### src/rtl/id_ex_pipeline_reg_pkg.sv
// Shared types for the ID->EX stage: control bus layout, ALU intent encoding, halt FSM states.
package core_pkg;

    localparam int XLEN_DEFAULT = 32;

    typedef enum logic [1:0] {
        ALU_ADD = 2'b00,
        ALU_SUB = 2'b01,
        ALU_RTY = 2'b10,
        ALU_ITY = 2'b11
    } alu_intent_t;

    typedef struct packed {
        logic        is_halt;
        logic        is_branch;
        logic        is_jal;
        logic        is_jalr;
        logic        mem_write_en;
        logic        mem_read_en;
        logic        reg_write_en;
        logic        rd_src_optn;
        alu_intent_t alu_intent;
        logic        alu_src_optn;
    } ctrl_bus_t;

    typedef enum logic [1:0] {
        ST_RUN,
        ST_DRAIN,
        ST_HALTED
    } halt_state_t;

    localparam ctrl_bus_t CTRL_NOP = '0;

    // x0 is hardwired to zero, so a write to it never creates a dependency
    function automatic logic reg_match(input logic [4:0] rd, input logic [4:0] rs);
        return (rd != 5'd0) && (rd == rs);
    endfunction

endpackage

### src/rtl/id_ex_pipeline_reg_if.sv
// ID->EX stage bundle: ID-side fields and pipeline controls in, EX-side fields and hazard/halt status out.
interface id_ex_pipeline_reg_if
    import core_pkg::*;
#(
    parameter int XLEN = XLEN_DEFAULT
);
    logic            stall_i;
    logic            flush_i;
    logic            id_valid_i;
    ctrl_bus_t       id_ctrl_i;
    logic [XLEN-1:0] id_pc_i;
    logic [XLEN-1:0] id_rs1_data_i;
    logic [XLEN-1:0] id_rs2_data_i;
    logic [XLEN-1:0] id_imm_i;
    logic [4:0]      id_rs1_addr_i;
    logic [4:0]      id_rs2_addr_i;
    logic [4:0]      id_rd_addr_i;
    logic [2:0]      id_funct3_i;
    logic            id_funct7_b5_i;

    logic            ex_valid_o;
    ctrl_bus_t       ex_ctrl_o;
    logic [XLEN-1:0] ex_pc_o;
    logic [XLEN-1:0] ex_rs1_data_o;
    logic [XLEN-1:0] ex_rs2_data_o;
    logic [XLEN-1:0] ex_imm_o;
    logic [4:0]      ex_rs1_addr_o;
    logic [4:0]      ex_rs2_addr_o;
    logic [4:0]      ex_rd_addr_o;
    logic [2:0]      ex_funct3_o;
    logic            ex_funct7_b5_o;
    logic            load_use_stall_o;
    logic            halt_pending_o;
    logic            core_halted_o;

    modport master (
        output stall_i, flush_i, id_valid_i, id_ctrl_i, id_pc_i, id_rs1_data_i, id_rs2_data_i,
               id_imm_i, id_rs1_addr_i, id_rs2_addr_i, id_rd_addr_i, id_funct3_i, id_funct7_b5_i,
        input  ex_valid_o, ex_ctrl_o, ex_pc_o, ex_rs1_data_o, ex_rs2_data_o, ex_imm_o,
               ex_rs1_addr_o, ex_rs2_addr_o, ex_rd_addr_o, ex_funct3_o, ex_funct7_b5_o,
               load_use_stall_o, halt_pending_o, core_halted_o
    );

    modport slave (
        input  stall_i, flush_i, id_valid_i, id_ctrl_i, id_pc_i, id_rs1_data_i, id_rs2_data_i,
               id_imm_i, id_rs1_addr_i, id_rs2_addr_i, id_rd_addr_i, id_funct3_i, id_funct7_b5_i,
        output ex_valid_o, ex_ctrl_o, ex_pc_o, ex_rs1_data_o, ex_rs2_data_o, ex_imm_o,
               ex_rs1_addr_o, ex_rs2_addr_o, ex_rd_addr_o, ex_funct3_o, ex_funct7_b5_o,
               load_use_stall_o, halt_pending_o, core_halted_o
    );

endinterface

### src/rtl/id_ex_pipeline_reg_load_use_detector.sv
// Load-use hazard detect: a load in EX whose rd feeds either source of the ID instruction.
// Purely combinational; both sources are compared regardless of instruction format.
module load_use_detector
    import core_pkg::*;
(
    input  logic       ex_valid_i,
    input  logic       ex_mem_read_i,
    input  logic [4:0] ex_rd_addr_i,
    input  logic       id_valid_i,
    input  logic [4:0] id_rs1_addr_i,
    input  logic [4:0] id_rs2_addr_i,
    output logic       hazard_o
);

    assign hazard_o = id_valid_i & ex_valid_i & ex_mem_read_i
                    & (reg_match(ex_rd_addr_i, id_rs1_addr_i) | reg_match(ex_rd_addr_i, id_rs2_addr_i));

endmodule

### src/rtl/id_ex_pipeline_reg.sv
// ID->EX pipeline register with bubble insertion, load-use detect and post-ecall halt drain; 1-cycle latency,
// stall_i holds everything. Optional ID_EX_PERF_CNT_EN adds saturating bubble/stall counters.
module id_ex_pipeline_reg
    import core_pkg::*;
#(
    parameter int XLEN         = XLEN_DEFAULT,
    parameter int DRAIN_CYCLES = 2
) (
    input  logic                 clk_i,
    input  logic                 rst_i,
    id_ex_pipeline_reg_if.slave  pipe
`ifdef ID_EX_PERF_CNT_EN
    ,
    output logic [31:0]          bubble_cnt_o,
    output logic [31:0]          stall_cnt_o
`endif
);

    localparam int CW = (DRAIN_CYCLES > 1) ? $clog2(DRAIN_CYCLES) : 1;
    localparam logic [CW-1:0] CNT_LAST = CW'(DRAIN_CYCLES - 1);

    typedef struct packed {
        logic            valid;
        ctrl_bus_t       ctrl;
        logic [XLEN-1:0] pc;
        logic [XLEN-1:0] rs1_data;
        logic [XLEN-1:0] rs2_data;
        logic [XLEN-1:0] imm;
        logic [4:0]      rs1_addr;
        logic [4:0]      rs2_addr;
        logic [4:0]      rd_addr;
        logic [2:0]      funct3;
        logic            funct7_b5;
    } ex_reg_t;

    ex_reg_t     ex_q, ex_d, id_pkt;
    halt_state_t state_q;
    logic [CW-1:0] cnt_q;
    logic        halt_pending_q, core_halted_q;
    logic        hazard_raw, load_use, halt_enter, insert_bubble;

    load_use_detector u_lud (
        .ex_valid_i    (ex_q.valid),
        .ex_mem_read_i (ex_q.ctrl.mem_read_en),
        .ex_rd_addr_i  (ex_q.rd_addr),
        .id_valid_i    (pipe.id_valid_i),
        .id_rs1_addr_i (pipe.id_rs1_addr_i),
        .id_rs2_addr_i (pipe.id_rs2_addr_i),
        .hazard_o      (hazard_raw)
    );

    assign load_use   = hazard_raw & (state_q == ST_RUN);
    // The ecall's own edge already blocks the younger instruction sitting in ID
    assign halt_enter = (state_q == ST_RUN) & ex_q.valid & ex_q.ctrl.is_halt;
    assign insert_bubble = (state_q != ST_RUN) | halt_enter | load_use;

    always_comb begin
        id_pkt = '0;
        if (pipe.id_valid_i) begin
            id_pkt.valid     = 1'b1;
            id_pkt.ctrl      = pipe.id_ctrl_i;
            id_pkt.pc        = pipe.id_pc_i;
            id_pkt.rs1_data  = pipe.id_rs1_data_i;
            id_pkt.rs2_data  = pipe.id_rs2_data_i;
            id_pkt.imm       = pipe.id_imm_i;
            id_pkt.rs1_addr  = pipe.id_rs1_addr_i;
            id_pkt.rs2_addr  = pipe.id_rs2_addr_i;
            id_pkt.rd_addr   = pipe.id_rd_addr_i;
            id_pkt.funct3    = pipe.id_funct3_i;
            id_pkt.funct7_b5 = pipe.id_funct7_b5_i;
        end
    end

    always_comb begin
        ex_d = ex_q;
        if (pipe.flush_i) begin
            ex_d = '0;
        end else if (!pipe.stall_i) begin
            ex_d = insert_bubble ? '0 : id_pkt;
        end
    end

    always_ff @(posedge clk_i) begin
        if (rst_i) begin
            ex_q <= '0;
        end else begin
            ex_q <= ex_d;
        end
    end

    // Halt drain: flush never affects it, stall freezes it
    always_ff @(posedge clk_i) begin
        if (rst_i) begin
            state_q        <= ST_RUN;
            cnt_q          <= '0;
            halt_pending_q <= 1'b0;
            core_halted_q  <= 1'b0;
        end else if (!pipe.stall_i) begin
            case (state_q)
                ST_RUN: begin
                    if (halt_enter) begin
                        state_q        <= ST_DRAIN;
                        cnt_q          <= '0;
                        halt_pending_q <= 1'b1;
                    end
                end
                ST_DRAIN: begin
                    if (cnt_q == CNT_LAST) begin
                        state_q       <= ST_HALTED;
                        core_halted_q <= 1'b1;
                    end else begin
                        cnt_q <= cnt_q + CW'(1);
                    end
                end
                ST_HALTED: begin
                    state_q <= ST_HALTED;
                end
                default: begin
                    state_q        <= ST_RUN;
                    halt_pending_q <= 1'b0;
                    core_halted_q  <= 1'b0;
                end
            endcase
        end
    end

`ifdef ID_EX_PERF_CNT_EN
    logic [31:0] bubble_cnt_q, stall_cnt_q;
    logic        bubble_evt;

    assign bubble_evt = pipe.flush_i | (!pipe.stall_i & insert_bubble);

    always_ff @(posedge clk_i) begin
        if (rst_i) begin
            bubble_cnt_q <= '0;
            stall_cnt_q  <= '0;
        end else begin
            if (bubble_evt && (bubble_cnt_q != 32'hFFFF_FFFF)) begin
                bubble_cnt_q <= bubble_cnt_q + 32'd1;
            end
            if (pipe.stall_i && (stall_cnt_q != 32'hFFFF_FFFF)) begin
                stall_cnt_q <= stall_cnt_q + 32'd1;
            end
        end
    end

    assign bubble_cnt_o = bubble_cnt_q;
    assign stall_cnt_o  = stall_cnt_q;
`endif

    assign pipe.ex_valid_o       = ex_q.valid;
    assign pipe.ex_ctrl_o        = ex_q.ctrl;
    assign pipe.ex_pc_o          = ex_q.pc;
    assign pipe.ex_rs1_data_o    = ex_q.rs1_data;
    assign pipe.ex_rs2_data_o    = ex_q.rs2_data;
    assign pipe.ex_imm_o         = ex_q.imm;
    assign pipe.ex_rs1_addr_o    = ex_q.rs1_addr;
    assign pipe.ex_rs2_addr_o    = ex_q.rs2_addr;
    assign pipe.ex_rd_addr_o     = ex_q.rd_addr;
    assign pipe.ex_funct3_o      = ex_q.funct3;
    assign pipe.ex_funct7_b5_o   = ex_q.funct7_b5;
    assign pipe.load_use_stall_o = load_use;
    assign pipe.halt_pending_o   = halt_pending_q;
    assign pipe.core_halted_o    = core_halted_q;

endmodule
### src/flat_wrapper.sv
// flat-port wrapper written by rule: the top's interface ports become plain ports
module id_ex_pipeline_reg_flat import core_pkg::*;
#(
    parameter int XLEN         = XLEN_DEFAULT,
    parameter int DRAIN_CYCLES = 2
)
  (clk_i, rst_i, pipe_stall_i, pipe_flush_i, pipe_id_valid_i, pipe_id_ctrl_i, pipe_id_pc_i, pipe_id_rs1_data_i, pipe_id_rs2_data_i, pipe_id_imm_i, pipe_id_rs1_addr_i, pipe_id_rs2_addr_i, pipe_id_rd_addr_i, pipe_id_funct3_i, pipe_id_funct7_b5_i, pipe_ex_valid_o, pipe_ex_ctrl_o, pipe_ex_pc_o, pipe_ex_rs1_data_o, pipe_ex_rs2_data_o, pipe_ex_imm_o, pipe_ex_rs1_addr_o, pipe_ex_rs2_addr_o, pipe_ex_rd_addr_o, pipe_ex_funct3_o, pipe_ex_funct7_b5_o, pipe_load_use_stall_o, pipe_halt_pending_o, pipe_core_halted_o);
  id_ex_pipeline_reg_if #(.XLEN(XLEN)) pipe_i ();
  input  logic clk_i;
  input  logic rst_i;
  input wire logic [$bits(pipe_i.stall_i)-1:0] pipe_stall_i;
  input wire logic [$bits(pipe_i.flush_i)-1:0] pipe_flush_i;
  input wire logic [$bits(pipe_i.id_valid_i)-1:0] pipe_id_valid_i;
  input wire logic [$bits(pipe_i.id_ctrl_i)-1:0] pipe_id_ctrl_i;
  input wire logic [$bits(pipe_i.id_pc_i)-1:0] pipe_id_pc_i;
  input wire logic [$bits(pipe_i.id_rs1_data_i)-1:0] pipe_id_rs1_data_i;
  input wire logic [$bits(pipe_i.id_rs2_data_i)-1:0] pipe_id_rs2_data_i;
  input wire logic [$bits(pipe_i.id_imm_i)-1:0] pipe_id_imm_i;
  input wire logic [$bits(pipe_i.id_rs1_addr_i)-1:0] pipe_id_rs1_addr_i;
  input wire logic [$bits(pipe_i.id_rs2_addr_i)-1:0] pipe_id_rs2_addr_i;
  input wire logic [$bits(pipe_i.id_rd_addr_i)-1:0] pipe_id_rd_addr_i;
  input wire logic [$bits(pipe_i.id_funct3_i)-1:0] pipe_id_funct3_i;
  input wire logic [$bits(pipe_i.id_funct7_b5_i)-1:0] pipe_id_funct7_b5_i;
  output wire logic [$bits(pipe_i.ex_valid_o)-1:0] pipe_ex_valid_o;
  output wire logic [$bits(pipe_i.ex_ctrl_o)-1:0] pipe_ex_ctrl_o;
  output wire logic [$bits(pipe_i.ex_pc_o)-1:0] pipe_ex_pc_o;
  output wire logic [$bits(pipe_i.ex_rs1_data_o)-1:0] pipe_ex_rs1_data_o;
  output wire logic [$bits(pipe_i.ex_rs2_data_o)-1:0] pipe_ex_rs2_data_o;
  output wire logic [$bits(pipe_i.ex_imm_o)-1:0] pipe_ex_imm_o;
  output wire logic [$bits(pipe_i.ex_rs1_addr_o)-1:0] pipe_ex_rs1_addr_o;
  output wire logic [$bits(pipe_i.ex_rs2_addr_o)-1:0] pipe_ex_rs2_addr_o;
  output wire logic [$bits(pipe_i.ex_rd_addr_o)-1:0] pipe_ex_rd_addr_o;
  output wire logic [$bits(pipe_i.ex_funct3_o)-1:0] pipe_ex_funct3_o;
  output wire logic [$bits(pipe_i.ex_funct7_b5_o)-1:0] pipe_ex_funct7_b5_o;
  output wire logic [$bits(pipe_i.load_use_stall_o)-1:0] pipe_load_use_stall_o;
  output wire logic [$bits(pipe_i.halt_pending_o)-1:0] pipe_halt_pending_o;
  output wire logic [$bits(pipe_i.core_halted_o)-1:0] pipe_core_halted_o;
  assign pipe_i.stall_i = pipe_stall_i;
  assign pipe_i.flush_i = pipe_flush_i;
  assign pipe_i.id_valid_i = pipe_id_valid_i;
  assign pipe_i.id_ctrl_i = pipe_id_ctrl_i;
  assign pipe_i.id_pc_i = pipe_id_pc_i;
  assign pipe_i.id_rs1_data_i = pipe_id_rs1_data_i;
  assign pipe_i.id_rs2_data_i = pipe_id_rs2_data_i;
  assign pipe_i.id_imm_i = pipe_id_imm_i;
  assign pipe_i.id_rs1_addr_i = pipe_id_rs1_addr_i;
  assign pipe_i.id_rs2_addr_i = pipe_id_rs2_addr_i;
  assign pipe_i.id_rd_addr_i = pipe_id_rd_addr_i;
  assign pipe_i.id_funct3_i = pipe_id_funct3_i;
  assign pipe_i.id_funct7_b5_i = pipe_id_funct7_b5_i;
  assign pipe_ex_valid_o = pipe_i.ex_valid_o;
  assign pipe_ex_ctrl_o = pipe_i.ex_ctrl_o;
  assign pipe_ex_pc_o = pipe_i.ex_pc_o;
  assign pipe_ex_rs1_data_o = pipe_i.ex_rs1_data_o;
  assign pipe_ex_rs2_data_o = pipe_i.ex_rs2_data_o;
  assign pipe_ex_imm_o = pipe_i.ex_imm_o;
  assign pipe_ex_rs1_addr_o = pipe_i.ex_rs1_addr_o;
  assign pipe_ex_rs2_addr_o = pipe_i.ex_rs2_addr_o;
  assign pipe_ex_rd_addr_o = pipe_i.ex_rd_addr_o;
  assign pipe_ex_funct3_o = pipe_i.ex_funct3_o;
  assign pipe_ex_funct7_b5_o = pipe_i.ex_funct7_b5_o;
  assign pipe_load_use_stall_o = pipe_i.load_use_stall_o;
  assign pipe_halt_pending_o = pipe_i.halt_pending_o;
  assign pipe_core_halted_o = pipe_i.core_halted_o;
  id_ex_pipeline_reg #(.XLEN(XLEN), .DRAIN_CYCLES(DRAIN_CYCLES)) u_core (.clk_i(clk_i), .rst_i(rst_i), .pipe(pipe_i));
endmodule
### config.mk
export PLATFORM = asap7
export DESIGN_NAME = id_ex_pipeline_reg_flat
export DESIGN_NICKNAME = d
export VERILOG_FILES = /design/src/rtl/id_ex_pipeline_reg_pkg.sv /design/src/rtl/id_ex_pipeline_reg_if.sv /design/src/rtl/id_ex_pipeline_reg_load_use_detector.sv /design/src/rtl/id_ex_pipeline_reg.sv /design/src/flat_wrapper.sv
export SDC_FILE = /design/constraint.sdc
export NUM_CORES = 1
export LEC_CHECK = 0
export ABC_AREA = 0
export BUFFER_PORTS_ARGS = -buffer_cell BUFx2_ASAP7_75t_R
export CORE_ASPECT_RATIO = 1.4
export CORE_MARGIN = 2
export CORE_UTILIZATION = 55
export CORNER = TC
export CTS_CLUSTER_SIZE = 24
export DETAILED_ROUTE_END_ITERATION = 10
export PLACE_DENSITY = 0.87
export SETUP_SLACK_MARGIN = 40.0
export SLEW_MARGIN = 15
export SYNTH_ARGS = -nofsm -noshare
export SYNTH_HDL_FRONTEND = slang
export SYNTH_SLANG_ARGS = --single-unit
### constraint.sdc
# times in ps, capacitances in fF
create_clock -name clk_i -period 540 [get_ports clk_i]
set_input_delay 108 -clock clk_i [delete_from_list [all_inputs] [get_ports clk_i]]
set_output_delay 108 -clock clk_i [all_outputs]
set_load 5 [all_outputs]
==> results.ini, run 1 <==
[setup_path]
cp-startpoint = u_core.pipe.ex_rd_addr_o[4]$_SDFFE_PP0N_
r2r_start = u_core.pipe.ex_rd_addr_o[4]$_SDFFE_PP0N_
worstSetupEndpointType = primary output
required_ps = 432
start_kind = flop
reg2regPathDepth = 6
r2r_end = u_core.pipe.ex_rs1_data_o[6]$_SDFFE_PP0N_
crit_end = pipe_load_use_stall_o
worstSetupPathType = flop to primary output
cp_max_fo = 4
worst-r2r-setup-slack_ps = 148
critPathArrivalTime_ps = 308

[detailed_routing]
dr.pass1.iters = 4
wl_m4_um = 368
drc = 0
wirelength_um = 2740
wl_per_cell_um = 2.06
drtIter0Drc = 225
vias = 7965
wl_m3_um = 1170
viasPerCell = 5.98
m2Wirelength_um = 881
detail-route-antenna-nets = 0

[yosys]
synthMostInstantiatedCell = AND2x2
synth.top_cell.area_share_pct = 41.5
syn_area_um2 = 115
ys.flop_type = DFFHQNx1
yosys_warnings = 1
synth.distinct_cells = 25
async_flop_share_pct = 0
yosysSeqAreaShare_pct = 41.5
ys_seq_elements = 164
syn_inst = 903
yosys-top-cells-count = 198 x AND2x2, 167 x INVx1, 164 x DFFHQNx1
syn_area_per_cell_um2 = 0.128
synth.largest_area_cell = DFFHQNx1
synth_fp_nets = 1066
synth_area_leaders = DFFHQNx1 42%, AND2x4 15%, AND2x2 15%

[clocking]
root_buffer = BUFx4
h-tree-depth = 4
cts_tree = built
cts_buffers = 17
clk_pin_slew_ps = 16
cts_resized = 0
cts.sinks = 164
cts_setup_buffers = 0
worst_skew_pair.late_latency_ps = 84
clockBufferDepth = 2
ctsHoldBuffers = 0

[grt]
grt_max_degree = 105
grt_pass1_wl_um = 4110
first_global_vias = 7666
gr-usage-all-layers_pct = 9.46
grt_overflow_total = 0

[place]
dp.cells = 1302
io_buffers = 324
gp_congestion = 0.567
place_area_um2 = 137
dp_worst_setup_slack_ps = 126
place_hpwl_um = 2130

[final_layout]
multi_input_area_um2 = 53.3
num_antenna_cells = 0
fin_cells = 1332
synthToLayoutAreaGrowth_pct = 23.9
finalInstanceArea_um2 = 143
ff_latch_area_um2 = 47.8
fillers = 995
nets = 1360
drive_gt1_share_pct = 57.3
final_util_pct = 70.2

[power]
leakagePower_nw = 157
power_density_nw_per_um2 = 6340
irDropWorstVdd_uv = 3000

[hold_path]
hold_class = primary input to flop
hold_path_depth = 2

[timing]
fin_crit_sh_pct = 77.0
slew_headroom_pct = 17.9
skew_ps = 5.87
slew_viol_final = 0
worst_slack_ps = 124
finalSetupViolCount = 0
max_freq_mhz = 2400
hold_viol_final = 0
rsz0062_at_grt = false
final.min_clock_period_ps = 416
tns_ps = 0
tightest_slew_ps = 263

[floorplanning]
die_area_um2 = 343
die_h_um = 21.1
rows = 62
die_w_um = 16.2
start_util_pct = 56.6
core-area_um2 = 203
io_pins = 325

[run]
maxCapViolCount = 0

[outcome]
status = finished, final reports clean

==> through the flow <==
stage	hold slack [ps]	power, mW
4_1_cts	43.2	0.910
3_5_place_dp	70.7	0.551
2_1_floorplan	66.6	0.519
6_report	45.5	0.905
5_1_grt	41.2	0.924
3_3_place_gp	68.3	0.550
==> worst max-delay path, cell delays in order, from the launching register on <==
cell and delay, ps:
DFFHQNx1 72, XNOR2x2 44, OR5x1 41, AO21x2 29, INVx1 9, BUFx2 27
==> report_power, final <==
group / total [mW] / switching (mW) / internal, mW / leakage, nW
registers: 0.385 / 0.00543 / 0.380 / 36.3
logic: 0.154 / 0.0795 / 0.0741 / 111
clock network: 0.365 / 0.132 / 0.234 / 9.25
==> placed cells by master (no fill, tap or decap), drive strengths merged <==
cell type,synthesis,routed
OR2,1,1
OA21,3,3
AO21,164,164
AND2,318,318
BUF,56,358
NOR2,5,5
AO221,1,1
XNOR2,10,10
INV,167,170
AOI22,1,1
AND5,1,1
NAND2,3,3
AND4,1,1
OR3,1,1
OR5,3,3
AND3,1,1
AOI21,2,2
OR4,1,1
DFFHQN,164,164
==> how the worst min path moves through the flow <==
stage	end	startpoint
6_report	u_core.cnt_q$_SDFFE_PP0P_	rst_i
3_3_place_gp	u_core.pipe.halt_pending_o$_SDFFE_PP0P_	u_core.pipe.halt_pending_o$_SDFFE_PP0P_
4_1_cts	u_core.cnt_q$_SDFFE_PP0P_	rst_i
5_1_grt	u_core.cnt_q$_SDFFE_PP0P_	rst_i
3_5_place_dp	u_core.pipe.halt_pending_o$_SDFFE_PP0P_	u_core.pipe.halt_pending_o$_SDFFE_PP0P_
2_1_floorplan	u_core.pipe.core_halted_o$_SDFFE_PP0P_	u_core.pipe.core_halted_o$_SDFFE_PP0P_
==> logic make-up after synthesis <==
group	count (synthesis)	share of synthesized area, %
xor+xnor	10	1.44
simple gates	335	31.6
flops	164	41.5
compound gates	171	13.2
buf+inv	223	12.2
==> registers in the layout (all words and copies together) (netlist names), 2 cells and up <==
name / count
u_core.pipe.ex_ctrl_o: 11
u_core.pipe.ex_rs2_data_o: 32
u_core.pipe.ex_imm_o: 32
u_core.pipe.ex_rs2_addr_o: 5
u_core.pipe.ex_rd_addr_o: 5
u_core.pipe.ex_rs1_addr_o: 5
u_core.pipe.ex_rs1_data_o: 32
u_core.pipe.ex_pc_o: 32
u_core.pipe.ex_funct3_o: 3
u_core.state_q: 2
==> routing by layer <==
layer	up-vias	part of all wire [%]	track usage, %
M2	3949	32	17.2
M4	207	13	5.74
M7	-	0	0
M1	3270	-	-
M3	539	42	17.0
M5	0	12	7.19
M6	0	0	0
==> cell type report <==
type	instances	area share, %
Clock buffer	27	4.17
Clock inverter	3	0.153
Inverter	167	5.15
Multi-Input combinational cell	516	37.4
Sequential cell	164	33.5
Tap cell	124	2.53
Timing Repair Buffer	331	17.1
Power figures use the tool's default switching activity.
==> inputs of run 2 (changes only) <==
CORE_UTILIZATION = 51   (was 55)
PLACE_DENSITY = 0.82   (was 0.87)
clock period = 410 ps   (was 540 ps; I/O delays follow)
==> run 2 against run 1 <==
Compared with the run above:
- the run now ends with negative setup slack unresolved
- first-iteration DRC count shrank 17%
- cell count grew 0.75%
- clock-buffer cell count decreased by 1
- register-to-register slack lost 180 ps
- routed wire length increased by 0.69%
==> results.ini, run 2 (synthesis gave the netlist of run 1 again) <==
[detailed_routing]
wl_per_cell_um = 2.06
m2Wirelength_um = 917
drc = 0
wl_m3_um = 1190
detail-route-antenna-nets = 0
wirelength_um = 2760
drtIter0Drc = 187
vias = 8007
dr.pass1.iters = 4
viasPerCell = 5.97
wl_m4_um = 373

[place]
gp_congestion = 0.583
dp_worst_setup_slack_ps = 63.5
dp.cells = 1308
io_buffers = 324
place_hpwl_um = 2120

[timing]
tightest_slew_ps = 311
max_freq_mhz = 2270
slew_headroom_pct = 2.74
hold_viol_final = 0
skew_ps = 6.06
rsz0062_at_grt = true
slew_viol_final = 0
worst_slack_ps = -29.9
finalSetupViolCount = 42
fin_crit_sh_pct = 107
final.min_clock_period_ps = 440

[setup_path]
cp_max_fo = 103
worstSetupEndpointType = flop
worstSetupPathType = flop to flop
r2r_end = u_core.pipe.ex_rs1_data_o[11]$_SDFFE_PP0N_
required_ps = 487
start_kind = flop
critPathArrivalTime_ps = 516
worst-r2r-setup-slack_ps = -30
r2r_start = u_core.pipe.ex_rd_addr_o[1]$_SDFFE_PP0N_
reg2regPathDepth = 7

[floorplanning]
start_util_pct = 51.9
core-area_um2 = 222
die_area_um2 = 364
rows = 65
die_h_um = 21.8
io_pins = 325
die_w_um = 16.7

[outcome]
violations = negative setup slack
status = finished with violations

[final_layout]
drive_gt1_share_pct = 57.6
mostFrequentLayoutCells = 323 x BUFx2, 198 x AND2x2, 165 x INVx1
multi_input_area_um2 = 53.3
fin_cells = 1342
ff_latch_area_um2 = 47.8
num_antenna_cells = 0
layout_commonest_cell = BUFx2
fillers = 1177
nets = 1362
synthToLayoutAreaGrowth_pct = 24.4

[clocking]
cts.sinks = 164
h-tree-depth = 4
cts_buffers = 17
clockBufferDepth = 2
worst_skew_pair.late_latency_ps = 86
ctsHoldBuffers = 0
root_buffer = BUFx4
clk_pin_slew_ps = 16
cts_tree = built

[grt]
grt_overflow_total = 0
grt_pass1_wl_um = 4120
gr-usage-all-layers_pct = 8.99
first_global_vias = 7603
grt_max_degree = 104

[hold_path]
hp-start = rst_i
hold_path_depth = 2
hold_class = primary input to flop
holdPathEnd = u_core.pipe.halt_pending_o$_SDFFE_PP0P_

[power]
irDropWorstVdd_uv = 3820
leakagePower_nw = 158
power_density_nw_per_um2 = 8260

[run]
maxCapViolCount = 0

==> run 2: metal layers <==
metal  vias up  track usage, %  part of all wire (%)
M7           -               0                     0
M6           0               0                     0
M5           2            5.66                    10
M4         213            6.14                    14
M3         499            16.4                    43
M2        4018            16.4                    33
M1        3275               -                     -
==> run 2: layout make-up <==
cell class	count	area share, %
clock buffer	26	3.84
clock inverter	6	0.387
inverter	167	5.14
multi-input combinational	516	37.2
sequential	164	33.4
tap	130	2.64
timing repair buffer	333	17.4
==> run 2: where the power goes <==
group / switching, mW / internal (mW) / total (mW)
logic: 0.105 / 0.0990 / 0.204
registers: 0.00709 / 0.500 / 0.507
clock network: 0.186 / 0.287 / 0.472
total: 0.297 / 0.886 / 1.18
==> run 2: repair_timing <==
item                                    4_1_cts  5_1_grt
gates resized for setup                       4        1
endpoints found under the setup margin        1        1
pin swaps                                     6        2
setup buffers                                 2        0
==> run 2: through the flow <==
| step | hold slack, ps | utilization, % | TNS (ps) | total power [mW] | instance area (µm²) |
|---|---|---|---|---|---|
| 6_report | 18.9 | 64.6 | -824 | 1.18 | 143 |
| 5_1_grt | 14.9 | 64.6 | 0 | 1.21 | 143 |
| 2_1_floorplan | 66.6 | - | 0 | 0.684 | 115 |
| 3_3_place_gp | 68.4 | 61.8 | 0 | 0.725 | 137 |
| 3_5_place_dp | 69.4 | 61.8 | 0 | 0.726 | 137 |
| 4_1_cts | 15.1 | 64.6 | 0 | 1.19 | 143 |
==> run 2: worst max-delay path, cell delays in order (launching register included) <==
cell and delay, ps:
DFFHQNx1 71, XNOR2x2 42, OR5x1 42, AO21x2 30, BUFx3 20, AO21x2 30, BUFx24 33, AND2x4 68
==> run 2: worst max-delay path by stage <==
stage                                                       endpoint                                startpoint  cells after the start
after floorplan                u_core.pipe.ex_ctrl_o[0]$_SDFFE_PP0N_                                     rst_i                      8
after global placement    u_core.pipe.ex_rs1_data_o[15]$_SDFFE_PP0N_                     pipe_id_rs2_addr_i[0]                      7
after detailed placement  u_core.pipe.ex_rs1_data_o[15]$_SDFFE_PP0N_                     pipe_id_rs2_addr_i[0]                      7
after CTS                                      pipe_load_use_stall_o  u_core.pipe.ex_rd_addr_o[1]$_SDFFE_PP0N_                      5
after global routing                           pipe_load_use_stall_o  u_core.pipe.ex_rd_addr_o[2]$_SDFFE_PP0N_                      5
final                     u_core.pipe.ex_rs1_data_o[11]$_SDFFE_PP0N_  u_core.pipe.ex_rd_addr_o[1]$_SDFFE_PP0N_                      7
==> inputs of run 3 (changes only) <==
CORE_ASPECT_RATIO = 1.5   (was 1.4)
==> run 3 against run 2 <==
Compared with the run above:
- the run now ends clean
- first-iteration DRC count fell by 5.3%
- combinational power hardly changed
- die area up 0.21%
- sequential share of layout area decreased by 0.071 points
- hold slack worse by 0.84 ps
- final area grew 0.18%
==> results.ini, run 3 (synthesis gave the netlist of run 1 again) <==
[final_layout]
mostFrequentLayoutCells = 322 x BUFx2, 198 x AND2x2, 165 x INVx1
nets = 1372
layout_commonest_cell = BUFx2
ff_latch_area_um2 = 47.8
multi_input_area_um2 = 53.3
drive_gt1_share_pct = 57.9
num_antenna_cells = 0
fillers = 1166
synthToLayoutAreaGrowth_pct = 24.7

[timing]
slew_viol_final = 0
tns_ps = 0
slew_headroom_pct = 29.6
skew_ps = 5.70
fin_crit_sh_pct = 92.8
tightest_slew_ps = 225
final.min_clock_period_ps = 380
finalSetupViolCount = 0
worst_slack_ps = 29.7
hold_viol_final = 0
rsz0062_at_grt = true
max_freq_mhz = 2630

[clocking]
h-tree-depth = 4
root_buffer = BUFx4
ctsHoldBuffers = 0
worst_skew_pair.late_latency_ps = 86
clockBufferDepth = 2
cts_tree = built
cts_buffers = 17
cts.sinks = 164
clk_pin_slew_ps = 18

[setup_path]
cp_max_fo = 4
start_kind = flop
worstSetupEndpointType = primary output
worstSetupPathType = flop to primary output
required_ps = 328
critPathArrivalTime_ps = 298

[grt]
grt_overflow_total = 0
grt_max_degree = 103
first_global_vias = 7655
gr-usage-all-layers_pct = 9.01
grt_pass1_wl_um = 4100

[detailed_routing]
drc = 0
detail-route-antenna-nets = 0
viasPerCell = 5.94
wirelength_um = 2760
vias = 8061
wl_per_cell_um = 2.04
drtIter0Drc = 177
dr.pass1.iters = 3

[place]
gp_congestion = 0.579
dp_worst_setup_slack_ps = 45.2
place_hpwl_um = 2160
io_buffers = 324

[floorplanning]
core-area_um2 = 221
io_pins = 325
die_w_um = 16.3
die_h_um = 22.4
die_area_um2 = 365
start_util_pct = 52.2
rows = 67

[power]
power_density_nw_per_um2 = 7820
leakagePower_nw = 158
irDropWorstVdd_uv = 3490

[outcome]
status = finished, final reports clean

[run]
maxCapViolCount = 0

[hold_path]
hold_class = primary input to flop

## run 3: routing by layer
metal  vias to the layer above  track usage [%]  routed length (µm)
M1                        3293                -                   -
M2                        4006             15.8                 886
M3                         525             16.0                1160
M4                         235             5.43                 342
M5                           2             7.67                 377
M6                           0                0                   0
M7                           -                0                   0
## run 3: final timing paths
| kind | start | end | slack [ps] | depth (start not counted) |
|---|---|---|---|---|
| hold / removal | rst_i | u_core.pipe.halt_pending_o$_SDFFE_PP0P_ | 18 | 2 |
| setup / recovery | u_core.pipe.ex_rd_addr_o[1]$_SDFFE_PP0N_ | pipe_load_use_stall_o | 30 | 5 |
| hold reg to reg | u_core.pipe.halt_pending_o$_SDFFE_PP0P_ | u_core.pipe.halt_pending_o$_SDFFE_PP0P_ | 70 | 2 |
| setup reg to reg | u_core.pipe.ex_rd_addr_o[1]$_SDFFE_PP0N_ | u_core.pipe.ex_ctrl_o[9]$_SDFFE_PP0N_ | 50 | 7 |
## run 3: critical path, stage by stage, from the launching register on
cell and delay (ps):
DFFHQNx1 72, XNOR2x2 42, OR5x1 41, AO21x2 29, INVx2 9, BUFx6f 18
## run 3: where the power goes
part / total (mW) / switching, mW / internal [mW] / leakage, nW
registers: 0.507 / 0.00714 / 0.500 / 36.3
clock network: 0.409 / 0.183 / 0.226 / 7.32
logic: 0.206 / 0.105 / 0.100 / 114
total: 1.12 / 0.296 / 0.827 / 158
## run 3: repair_timing
item	in CTS	in global routing
pin swaps	3	4
setup endpoints to repair	1	21
setup buffers	3	6
resized for setup	1	3
## run 3: metrics by stage
stage	power, mW	utilization, %	hold WS [ps]	area [µm²]	std cells
floorplan	0.684	-	66.6	115	903
global placement	0.726	62.3	68.9	138	1315
detailed placement	0.728	62.3	68.7	138	1315
CTS	1.13	64.8	15.3	143	1350
global route	1.15	65.0	12.5	144	1356
finish	1.12	65.0	18.1	144	1356
## run 3: cell type report
type / count / area share, %
inverter: 167 / 5.13
multi-input combinational: 516 / 37.1
tap: 134 / 2.72
timing repair buffer: 343 / 18.2
clock inverter: 10 / 0.569
sequential: 164 / 33.3
clock buffer: 22 / 3.00
